--- src/rtl/uart_rx_ctrl.sv ---
// UART receive-side controller: edge-qualifies rx_done, filters frames by error policy,
// buffers them in a first-word-fall-through FIFO and keeps saturating error statistics.
module uart_rx_ctrl #(
  parameter int unsigned DEPTH    = 8,
  parameter bit          DROP_ERR = 1'b0,
  parameter int unsigned CNT_W    = 8
) (
  input  logic                     clk,
  input  logic                     rst,
  input  logic                     rx_en,
  input  logic                     flush,
  input  logic [7:0]               rx_data,
  input  logic                     rx_parity_err,
  input  logic                     rx_stop_err,
  input  logic                     rx_done,
  output logic [7:0]               m_data,
  output logic [1:0]               m_err,
  output logic                     m_valid,
  input  logic                     m_ready,
  output logic [$clog2(DEPTH):0]   fifo_count,
  output logic                     overrun,
  input  logic                     ovr_clr,
  output logic [CNT_W-1:0]         parity_cnt,
  output logic [CNT_W-1:0]         stop_cnt,
  output logic [CNT_W-1:0]         frame_cnt
);

  localparam int unsigned PTR_W = (DEPTH > 1) ? $clog2(DEPTH) : 1;
  localparam int unsigned CW    = $clog2(DEPTH) + 1;

  typedef enum logic [1:0] {S_IDLE, S_RUN, S_FLUSH} state_e;

  state_e             state_q, state_d;
  logic               rx_done_q;
  logic [PTR_W-1:0]   wr_ptr_q, wr_ptr_d, rd_ptr_q, rd_ptr_d;
  logic [CW-1:0]      count_q, count_d;
  logic [9:0]         mem_q [DEPTH];
  logic [9:0]         mem_d [DEPTH];
  logic [7:0]         m_data_q, m_data_d;
  logic [1:0]         m_err_q, m_err_d;
  logic               m_valid_q, m_valid_d;
  logic               overrun_q, overrun_d;
  logic [CNT_W-1:0]   parity_cnt_q, parity_cnt_d;
  logic [CNT_W-1:0]   stop_cnt_q, stop_cnt_d;
  logic [CNT_W-1:0]   frame_cnt_q, frame_cnt_d;

  logic               cap, err, full, pop, push;
  logic [9:0]         entry, head;

  function automatic logic [CNT_W-1:0] sat_inc(input logic [CNT_W-1:0] v);
    return (&v) ? v : v + CNT_W'(1);
  endfunction

  // Next-state: flush beats capture and pop; the head register is rebuilt from the post-edge view.
  always_comb begin
    state_d      = state_q;
    wr_ptr_d     = wr_ptr_q;
    rd_ptr_d     = rd_ptr_q;
    count_d      = count_q;
    mem_d        = mem_q;
    m_data_d     = m_data_q;
    m_err_d      = m_err_q;
    m_valid_d    = m_valid_q;
    overrun_d    = overrun_q & ~ovr_clr;
    parity_cnt_d = parity_cnt_q;
    stop_cnt_d   = stop_cnt_q;
    frame_cnt_d  = frame_cnt_q;
    push         = 1'b0;
    head         = '0;

    cap   = rx_done & ~rx_done_q;
    err   = rx_parity_err | rx_stop_err;
    full  = (count_q == CW'(DEPTH));
    pop   = m_valid_q & m_ready;
    entry = {rx_stop_err, rx_parity_err, rx_data};

    if (flush) begin
      state_d   = S_FLUSH;
      wr_ptr_d  = '0;
      rd_ptr_d  = '0;
      count_d   = '0;
      m_valid_d = 1'b0;
    end else begin
      case (state_q)
        S_IDLE:  if (rx_en)  state_d = S_RUN;
        S_RUN:   if (!rx_en) state_d = S_IDLE;
        S_FLUSH: state_d = rx_en ? S_RUN : S_IDLE;
        default: state_d = S_IDLE;
      endcase

      if (state_q == S_RUN && rx_en && cap) begin
        if (rx_parity_err) parity_cnt_d = sat_inc(parity_cnt_q);
        if (rx_stop_err)   stop_cnt_d   = sat_inc(stop_cnt_q);
        if (!(DROP_ERR && err)) begin
          if (!full || pop) begin
            push        = 1'b1;
            frame_cnt_d = sat_inc(frame_cnt_q);
          end else begin
            overrun_d = 1'b1;
          end
        end
      end

      if (push) begin
        mem_d[wr_ptr_q] = entry;
        wr_ptr_d        = wr_ptr_q + PTR_W'(1);
      end
      if (pop) rd_ptr_d = rd_ptr_q + PTR_W'(1);
      count_d = count_q + CW'(push) - CW'(pop);

      // A write landing on the new head slot bypasses the array so FWFT holds.
      if (count_d != '0) begin
        head      = (push && (wr_ptr_q == rd_ptr_d)) ? entry : mem_q[rd_ptr_d];
        m_valid_d = 1'b1;
        m_data_d  = head[7:0];
        m_err_d   = head[9:8];
      end else begin
        m_valid_d = 1'b0;
      end
    end
  end

  always_ff @(posedge clk) begin
    mem_q <= mem_d;
    if (rst) begin
      state_q      <= S_IDLE;
      rx_done_q    <= 1'b0;
      wr_ptr_q     <= '0;
      rd_ptr_q     <= '0;
      count_q      <= '0;
      m_data_q     <= '0;
      m_err_q      <= '0;
      m_valid_q    <= 1'b0;
      overrun_q    <= 1'b0;
      parity_cnt_q <= '0;
      stop_cnt_q   <= '0;
      frame_cnt_q  <= '0;
    end else begin
      state_q      <= state_d;
      rx_done_q    <= rx_done;
      wr_ptr_q     <= wr_ptr_d;
      rd_ptr_q     <= rd_ptr_d;
      count_q      <= count_d;
      m_data_q     <= m_data_d;
      m_err_q      <= m_err_d;
      m_valid_q    <= m_valid_d;
      overrun_q    <= overrun_d;
      parity_cnt_q <= parity_cnt_d;
      stop_cnt_q   <= stop_cnt_d;
      frame_cnt_q  <= frame_cnt_d;
    end
  end

  assign m_data     = m_data_q;
  assign m_err      = m_err_q;
  assign m_valid    = m_valid_q;
  assign fifo_count = count_q;
  assign overrun    = overrun_q;
  assign parity_cnt = parity_cnt_q;
  assign stop_cnt   = stop_cnt_q;
  assign frame_cnt  = frame_cnt_q;

endmodule

--- config.mk ---
export PLATFORM = ihp-sg13g2
export DESIGN_NAME = uart_rx_ctrl
export DESIGN_NICKNAME = d
export VERILOG_FILES = /design/src/rtl/uart_rx_ctrl.sv
export SDC_FILE = /design/constraint.sdc
export NUM_CORES = 1
export LEC_CHECK = 0
export ABC_AREA = 1
export BUFFER_PORTS_ARGS = -buffer_cell sg13g2_buf_2
export CORE_AREA = 22 22 149 183
export DETAILED_ROUTE_END_ITERATION = 10
export DIE_AREA = 0 0 171 205
export GPL_ROUTABILITY_DRIVEN = 0
export PLACE_DENSITY = 0.81
export SLEW_MARGIN = 0
export SYNTH_ARGS = -nofsm -noshare
export SYNTH_HDL_FRONTEND = slang
export SYNTH_SLANG_ARGS = --single-unit
--- constraint.sdc ---
create_clock -name clk -period 3.75 [get_ports clk]
set_clock_uncertainty 0.1 [all_clocks]
set_input_delay 0.375 -clock clk [delete_from_list [all_inputs] [get_ports clk]]
set_output_delay 0.375 -clock clk [all_outputs]
set_load 0.01 [all_outputs]
==> out/qor.txt, run 1 <==
Outcome: finished with violations
Violated checks: max-fanout violations
First-pass GRT wire length: 35600 um
Port-buffer cells: 56
CP Capture Type: flip-flop
Final Hold Viols: 0
Worst path arrival time: 2.19 ns
Setup tns final: 0 ns
CP Buf/Inv Count: 3
Post-synth top flop: dfrbpq_1
Delay-heaviest family, CP: buffers and inverters
N_taps: 0
GRT Total Usage: 8.84%
Routed Antenna Nets: 0
Yosys warns: 1
First-pass DRT Iterations: 5
Share of post-route cells with drive strength above 1: 12.0%
RSZ-0062 raised after global routing: false
Core area: 20100 um^2
Largest buffer count on any clock path: 3
Crit share post-route: 54.5%
Netlist cell types: 26
Synth Area per Inst: 14.6 um^2
Maxcap violations: 0
Drt total wl: 22600 um
Starting density of the core: 58.3%
Post-CTS setup buffer count: 0
Largest net degree at the start of global routing: 17
Worst Hold Margin: 0.0747 ns
Hold_buf cts: 0
Critical path class: flip-flop to flip-flop
Design Area, Final: 14800 um^2
Cells after Synth: 804
Latest clock arrival within the worst-skew pair: 0.36 ns
Data required, critical path: 3.89 ns
TritonCTS sink count: 129
Detailed-route DRC error count: 0
Max stage delay on crit path: 0.34 ns
Initial antenna violation count: 0
Die Y: 205 um
TritonCTS clock tree: done
Int Power: 3.25 mW
Final Max Slew Viols: 0
Via/cell ratio: 5.51
Cts repair resizes: 0
Synth Cell Area: 11700 um^2
Clock root buffer: buf_8
Crit path top cell by count: nand2_1
Overall die area: 35100 um^2
Yosys reg bits: 129
# IOs: 57
LEAKAGE: 421 nW
Worst setup SP type: flip-flop
Metal4 Wirelength: 1210 um
CTS clk-pin slew, worst paths: 0.02 ns
Die X: 171 um
Via count: 5811
Fmax: 489 MHz
HP Class: primary input to flip-flop
Slew margin rel.: 78.3%
Register area share after synthesis: 53.9%
TritonCTS Buffers: 49
Pwr per Cell Area: 263 nW/um^2
Synth-to-layout area growth: 25.9%
Sequential share of power: 49.8%
Critical-path maximum fanout: 8
Placement row count: 42
Post-DP HPWL: 16900 um
Worst Max-Slew Pin Slew: 0.543 ns
Switching Fraction: 16.1%
Iteration-0 DRC count of the detailed router: 359
Max-fanout violation count: 1
Final Setup Violations: 0
GRT overflow: 0
Critical path's slowest cell: xor2_1
Critical Path, Cell by Cell: nand2_2 > xor2_1 > buf_1 > buf_1 > buf_1 > nand2_1 > o21ai_1 > nand2_1 > o21ai_1 > nand2_1 > nand2_1 > a21oi_1 > nand3_1 > nand2_1 > nor2b_1
Synth area leaders: dfrbpq_1, nand2_1, o21ai_1
H-tree Lvls: 5
Inserted Diodes: 0
VDD IR-drop max: 17.9 mV
FILL cells: 933
Sequential cell area: 6320 um^2
Clock group share of total power: 45.3%
Wire length on Metal2: 12400 um
Synth top area share: 53.9%
Routed WL per cell: 21.5 um
Post-synth top cells: nand2_1, dfrbpq_1, o21ai_1, inv_1, nor2_1
Vias in the first global route: 5601
Fin nets: 1072
Period minus WS final: 2.05 ns
Metal3 WL post-DR: 8970 um
Most frequent cell after synthesis: nand2_1
Dominant cell type by area after synthesis: dfrbpq_1
Combinational power share: 4.8%
Placement-stage cell area: 13300 um^2
Sw Pwr: 625 uW
Area of the multi-input gates: 4660 um^2
==> cells in the final DEF, fill, tap and decap left out <==
master,netlist,routed
dfrbpq_1,129,129
nor2b_1,35,35
buf_2,10,56
a21oi_2,1,1
nor2_1,61,61
a221oi_1,1,1
buf_16,0,16
nand3_1,24,24
inv_2,6,6
nor4_1,1,1
nand2_2,7,7
xor2_1,3,3
nor2_2,6,6
o21ai_1,121,121
a21oi_1,31,31
a22oi_1,1,1
buf_1,31,58
inv_1,67,68
buf_8,0,33
tiehi,1,129
nand2_1,220,220
and2_1,2,2
nand2b_1,14,14
nor3_2,1,1
xnor2_1,7,7
nor3_1,21,21
nand4_1,2,2
==> power by group through the flow <==
stage / Sequential, mW / Combinational, mW / Clock [mW]
4_1_cts: 1.93 / 0.186 / 1.77
3_3_place_gp: 1.95 / 0.182 / 0
5_1_grt: 1.93 / 0.211 / 1.84
3_5_place_dp: 1.95 / 0.183 / 0
6_report: 1.93 / 0.187 / 1.76
2_1_floorplan: 1.95 / 0.124 / 0
==> final cells by class <==
class	instances	area share (%)
tie cells	129	6.34
repair buffers	114	6.29
clock buffers	49	10.2
flip-flops and latches	129	42.8
clock inverters	1	0.0369
multi-input cells	559	31.6
inverters	73	2.76
==> cells by family after synthesis <==
logic type	after synthesis	synth area share (%)
buffers and inverters	115	6.30
flip-flops	129	53.9
XOR/XNOR	10	1.24
AO/OA/AOI/OAI	155	12.1
other	1	0.0619
AND/OR/NAND/NOR	394	26.4
==> through the flow <==
stage	utilization (%)	cells	power (mW)	setup WS (ns)
finish	73.4	1054	3.88	1.70
detailed placement	65.9	1004	2.13	1.54
floorplan	-	932	2.07	2.18
global placement	65.9	1004	2.13	1.57
CTS	73.4	1054	3.89	1.72
global route	73.4	1054	3.98	1.53
==> registers in the layout (all words and copies together), names as in the netlist <==
register and cells:
overrun 1, m_data 8, m_valid 1, stop_cnt 8, state_q 2, fifo_count 4
mem_q 80, rd_ptr_q 3, parity_cnt 8, rx_done_q 1, m_err 2, frame_cnt 8
wr_ptr_q 3
==> per-layer routing <==
layer   track usage, %  vias to the layer above  share of wire [%]
Metal5               0                        -               0.11
Metal4               0                        4                5.3
Metal3            12.6                      223                 40
Metal2            24.0                     2556                 55
Metal1               -                     3028                  -
==> path summary, 6_finish.rpt <==
check | from | end | slack, ns | cells past startpoint
setup / recovery | m_valid | m_data[2] | 1.70 | 15
hold / removal | rx_done | rx_done_q | 0.07 | 3
setup reg to reg | m_valid | m_data[2] | 1.70 | 15
hold reg to reg | mem_q[14] | mem_q[14] | 0.19 | 2
==> worst register-to-register path, stage delays in order (launching register included) <==
cell      delay (ns)
dfrbpq_1        0.19
nand2_2         0.08
xor2_1          0.34
buf_1           0.22
buf_1           0.18
buf_1           0.19
nand2_1         0.09
o21ai_1         0.06
nand2_1         0.08
o21ai_1         0.05
nand2_1         0.07
nand2_1         0.04
a21oi_1         0.07
nand3_1         0.06
nand2_1         0.05
nor2b_1         0.06
(Power assumes the default switching activity.)
==> inputs of run 2 (changes only) <==
--- a/config.mk
+++ b/config.mk
@@ -5,13 +5,13 @@
 export SDC_FILE = /design/constraint.sdc
 export NUM_CORES = 1
 export LEC_CHECK = 0
-export ABC_AREA = 1
+export ABC_AREA = 0
 export BUFFER_PORTS_ARGS = -buffer_cell sg13g2_buf_2
-export CORE_AREA = 22 22 149 183
+export CORE_AREA = 22 22 161 198
 export DETAILED_ROUTE_END_ITERATION = 10
-export DIE_AREA = 0 0 171 205
+export DIE_AREA = 0 0 183 220
 export GPL_ROUTABILITY_DRIVEN = 0
-export PLACE_DENSITY = 0.81
+export PLACE_DENSITY = 0.77
 export SLEW_MARGIN = 0
 export SYNTH_ARGS = -nofsm -noshare
 export SYNTH_HDL_FRONTEND = slang
==> constraint.sdc (replaced) <==
create_clock -name clk -period 1.7 [get_ports clk]
set_clock_uncertainty 0.1 [all_clocks]
set_input_delay 0.17 -clock clk [delete_from_list [all_inputs] [get_ports clk]]
set_output_delay 0.17 -clock clk [all_outputs]
set_load 0.01 [all_outputs]
==> run 2 against run 1 <==
  * The flow still finishes with violations (max-fanout violations)
  * Die area is 15% higher
  * Cell count fell by 3.9%
  * Clock-buffer cell count stayed put
  * Sequential power grew 110%
  * Core utilization down 6.9 points
  * Clock power increased by 120%
  * Final area up 8.6%
  * Sequential share of layout area down 3.4 points
  * Combinational power up 21%
  * Critical path type is now primary input to flip-flop
  * Critical endpoint is now mem_q[14]
==> out/qor.txt, run 2 <==
HP Class: primary input to flip-flop
Initial antenna violation count: 0 (unchanged)
Post-DP HPWL: 18600 um (+10%)
Slew margin rel.: 87.3% (+9.0 points)
Drt total wl: 24700 um (+9.3%)
Pwr per Cell Area: 516 nW/um^2 (+96%)
Core area: 24100 um^2 (+20%)
Synth Area per Inst: 17.1 um^2 (+17%)
Worst reg2reg setup slack: 0.13 ns (-1.57 ns)
CTS clk-pin slew, worst paths: 0.02 ns (about the same)
Synth area leaders: dfrbpq_1, mux2_1, o21ai_1
Yosys reg bits: 129 (unchanged)
Data required, critical path: 1.83 ns (-2.06 ns)
Post-synth top flop: dfrbpq_1
VDD IR-drop max: 12.4 mV (-31%)
Delay-heaviest family, CP: buffers and inverters
Most frequent cells in the layout: dfrbpq_1, tiehi, o21ai_1, buf_1, mux2_1
Setup ws final: 0.0942 ns (-1.61 ns)
Critical Path, Cell by Cell: dlygate4sd3_1 > buf_2 > nand3b_1 > buf_1 > nor3_2 > nand2_2 > nor4_1 > buf_2 > buf_1 > nand2_1 > o21ai_1
First-pass GRT wire length: 39100 um (+9.7%)
Latest clock arrival within the worst-skew pair: 0.37 ns (about the same)
Final Max Slew Viols: 0 (unchanged)
Final Hold Viols: 0 (unchanged)
Overall die area: 40300 um^2 (+15%)
Post-synth top cells: dfrbpq_1, o21ai_1, mux2_1, nor2_1, nand2_1
FILL cells: 1199 (+29%)
Synth-to-layout area growth: 25.6%
First-pass DRT Iterations: 4 (-1)
Most frequent cell after synthesis: dfrbpq_1
Critical-path maximum fanout: 8 (unchanged)
# IOs: 57 (unchanged)
Max stage delay on crit path: 0.34 ns (about the same)
LEAKAGE: 606 nW (+44%)
Placement row count: 46 (+9.5%)
Die Y: 220 um (+7.3%)
H-tree Lvls: 5 (unchanged)
Critical path's slowest cell: dlygate4sd3_1
Fmax: 623 MHz
Yosys warns: 1 (unchanged)
Via/cell ratio: 5.88 (+6.6%)
Grt peak-use layer: Metal2
Starting density of the core: 53.0% (-5.4 points)
Via count: 5956 (+2.5%)
# placed instances: 948 (-5.6%)
Pre-CTS setup slack: 0.102 ns (-1.44 ns)
Die X: 183 um (+7.0%)
Largest net degree at the start of global routing: 17 (unchanged)
Routed WL per cell: 24.4 um (+14%)
Critical path class: primary input to flip-flop
Inserted Diodes: 0 (unchanged)
Clock root buffer: buf_8
GRT Total Usage: 8.53% (-0.32 points)
Max reg flops: 80 (unchanged)
RSZ-0062 raised after global routing: false
Fin nets: 1031 (-3.8%)
Dominant cell type by area after synthesis: dfrbpq_1
TritonCTS clock tree: done
Synth top area share: 49.5% (-4.4 points)
Final Setup Violations: 0 (unchanged)
Routed Antenna Nets: 0 (unchanged)
Area of the multi-input gates: 5620 um^2 (+21%)
Synth Cell Area: 12800 um^2 (+8.9%)
Register area share after synthesis: 49.5% (-4.4 points)
Share of post-route cells with drive strength above 1: 13.7% (+1.8 points)
GR Util Metal2: 24.1% (+0.13 points)
Largest buffer count on any clock path: 3 (unchanged)
Cells after Synth: 746 (-7.2%)
Iteration-0 DRC count of the detailed router: 374 (+4.2%)
TritonCTS Buffers: 49 (unchanged)
GRT overflow: 0 (unchanged)
Outcome: finished with violations
Violated checks: max-fanout violations
Max-fanout violation count: 1 (unchanged)
Total chip power: 8.27 mW (+110%)
CP Buf/Inv Count: 5 (+2)
Vias in the first global route: 5829 (+4.1%)
GRT Metal3 Usage: 11.4% (-1.3 points)
Metal4 Usage GRT: 0.180% (+0.18 points)
Period minus WS final: 1.61 ns
Post-Layout Cell Count: 1013 (-3.9%)
TritonCTS sink count: 129 (unchanged)
Detailed-route DRC error count: 0 (unchanged)
Netlist cell types: 39 (+50%)
Worst Max-Slew Pin Slew: 0.319 ns (-0.225 ns)
Setup tns final: 0 ns (unchanged)
Worst setup SP type: primary input
Worst path arrival time: 1.73 ns (-0.46 ns)
Maxcap violations: 0 (unchanged)
Sequential cell area: 6320 um^2 (unchanged)
Largest reg by FF count: mem_q
Port-buffer cells: 56 (unchanged)
CP Capture Type: flip-flop
N_taps: 0 (unchanged)
Crit share post-route: 94.5%
==> run 2: cell types whose count changed in the layout (fill, tap and decap cells not counted), sizes merged, moves of 18 or more <==
| cell | delta |
|---|---|
| nor2 | -18 |
| mux2 | +71 |
| inv | -41 |
| a22oi | +22 |
| nor2b | -29 |
| and2 | +35 |
| nand2 | -184 |
| buf | +30 |
==> run 2: worst register-to-register path: cells and delay by family (launching register included) <==
kind	cells	stage delay, ns
and+or+nand+nor	5	0.59
AOI/OAI and AO/OA	1	0.05
DFF	1	0.19
buffers and inverters	3	0.51
==> run 2: logic make-up (layout without fill, tap and decap cells) <==
logic type | after synthesis | after routing | synth area share (%)
compound gates | 168 | 168 | 12.5
xor+xnor | 30 | 30 | 3.41
buf+inv | 102 | 241 | 6.55
flops | 129 | 129 | 49.5
mux | 71 | 71 | 10.1
other cells | 1 | 129 | 0.0568
simple gates | 245 | 245 | 18.0
==> run 2: routing by layer <==
layer / wire, um / vias up / part of all wire [%]
Metal4: 1320 / 0 / 5.4
Metal3: 9460 / 201 / 38
Metal1: - / 3083 / -
Metal5: 0 / - / 0
Metal2: 14000 / 2672 / 56
==> run 2: timing repair <==
item                                    in CTS  in global routing
hold buffers                                15                  0
setup buffers                                0                  0
endpoints found under the hold margin       38                  0
endpoints found under the setup margin       0                  8
resized for setup                            0                  3
==> run 2: final cells by class <==
type | count | share of cell area (%)
inverter | 32 | 1.10
clock buffer | 49 | 9.37
multi-input combinational | 514 | 35.0
sequential | 129 | 39.4
tie | 129 | 5.84
clock inverter | 1 | 0.0339
timing repair buffer | 159 | 9.23
==> run 2: where the power goes <==
part	internal (mW)	switching, mW
registers	4.10	0.0208
logic	0.0955	0.132
clock network	2.79	1.13
total	6.98	1.29
==> run 2: final timing paths <==
kind	start	cells past startpoint	to
worst max register to register	state_q[0]	9	mem_q[14]
worst min register to register	mem_q[28]	2	mem_q[28]
worst min-delay path	rst	3	parity_cnt[0]
worst max-delay path	rx_done	11	mem_q[14]
==> run 2: metrics by stage <==
| stage | instance area (um^2) | hold slack [ns] | util, % |
|---|---|---|---|
| final | 16000 | 0.0326 | 66.5 |
| after global routing | 16000 | 0.0240 | 66.5 |
| after CTS | 16000 | 0.0163 | 66.5 |
| after detailed placement | 14300 | 0.177 | 59.2 |
| after global placement | 14300 | 0.172 | 59.2 |
| after floorplan | 13700 | 0.157 | - |
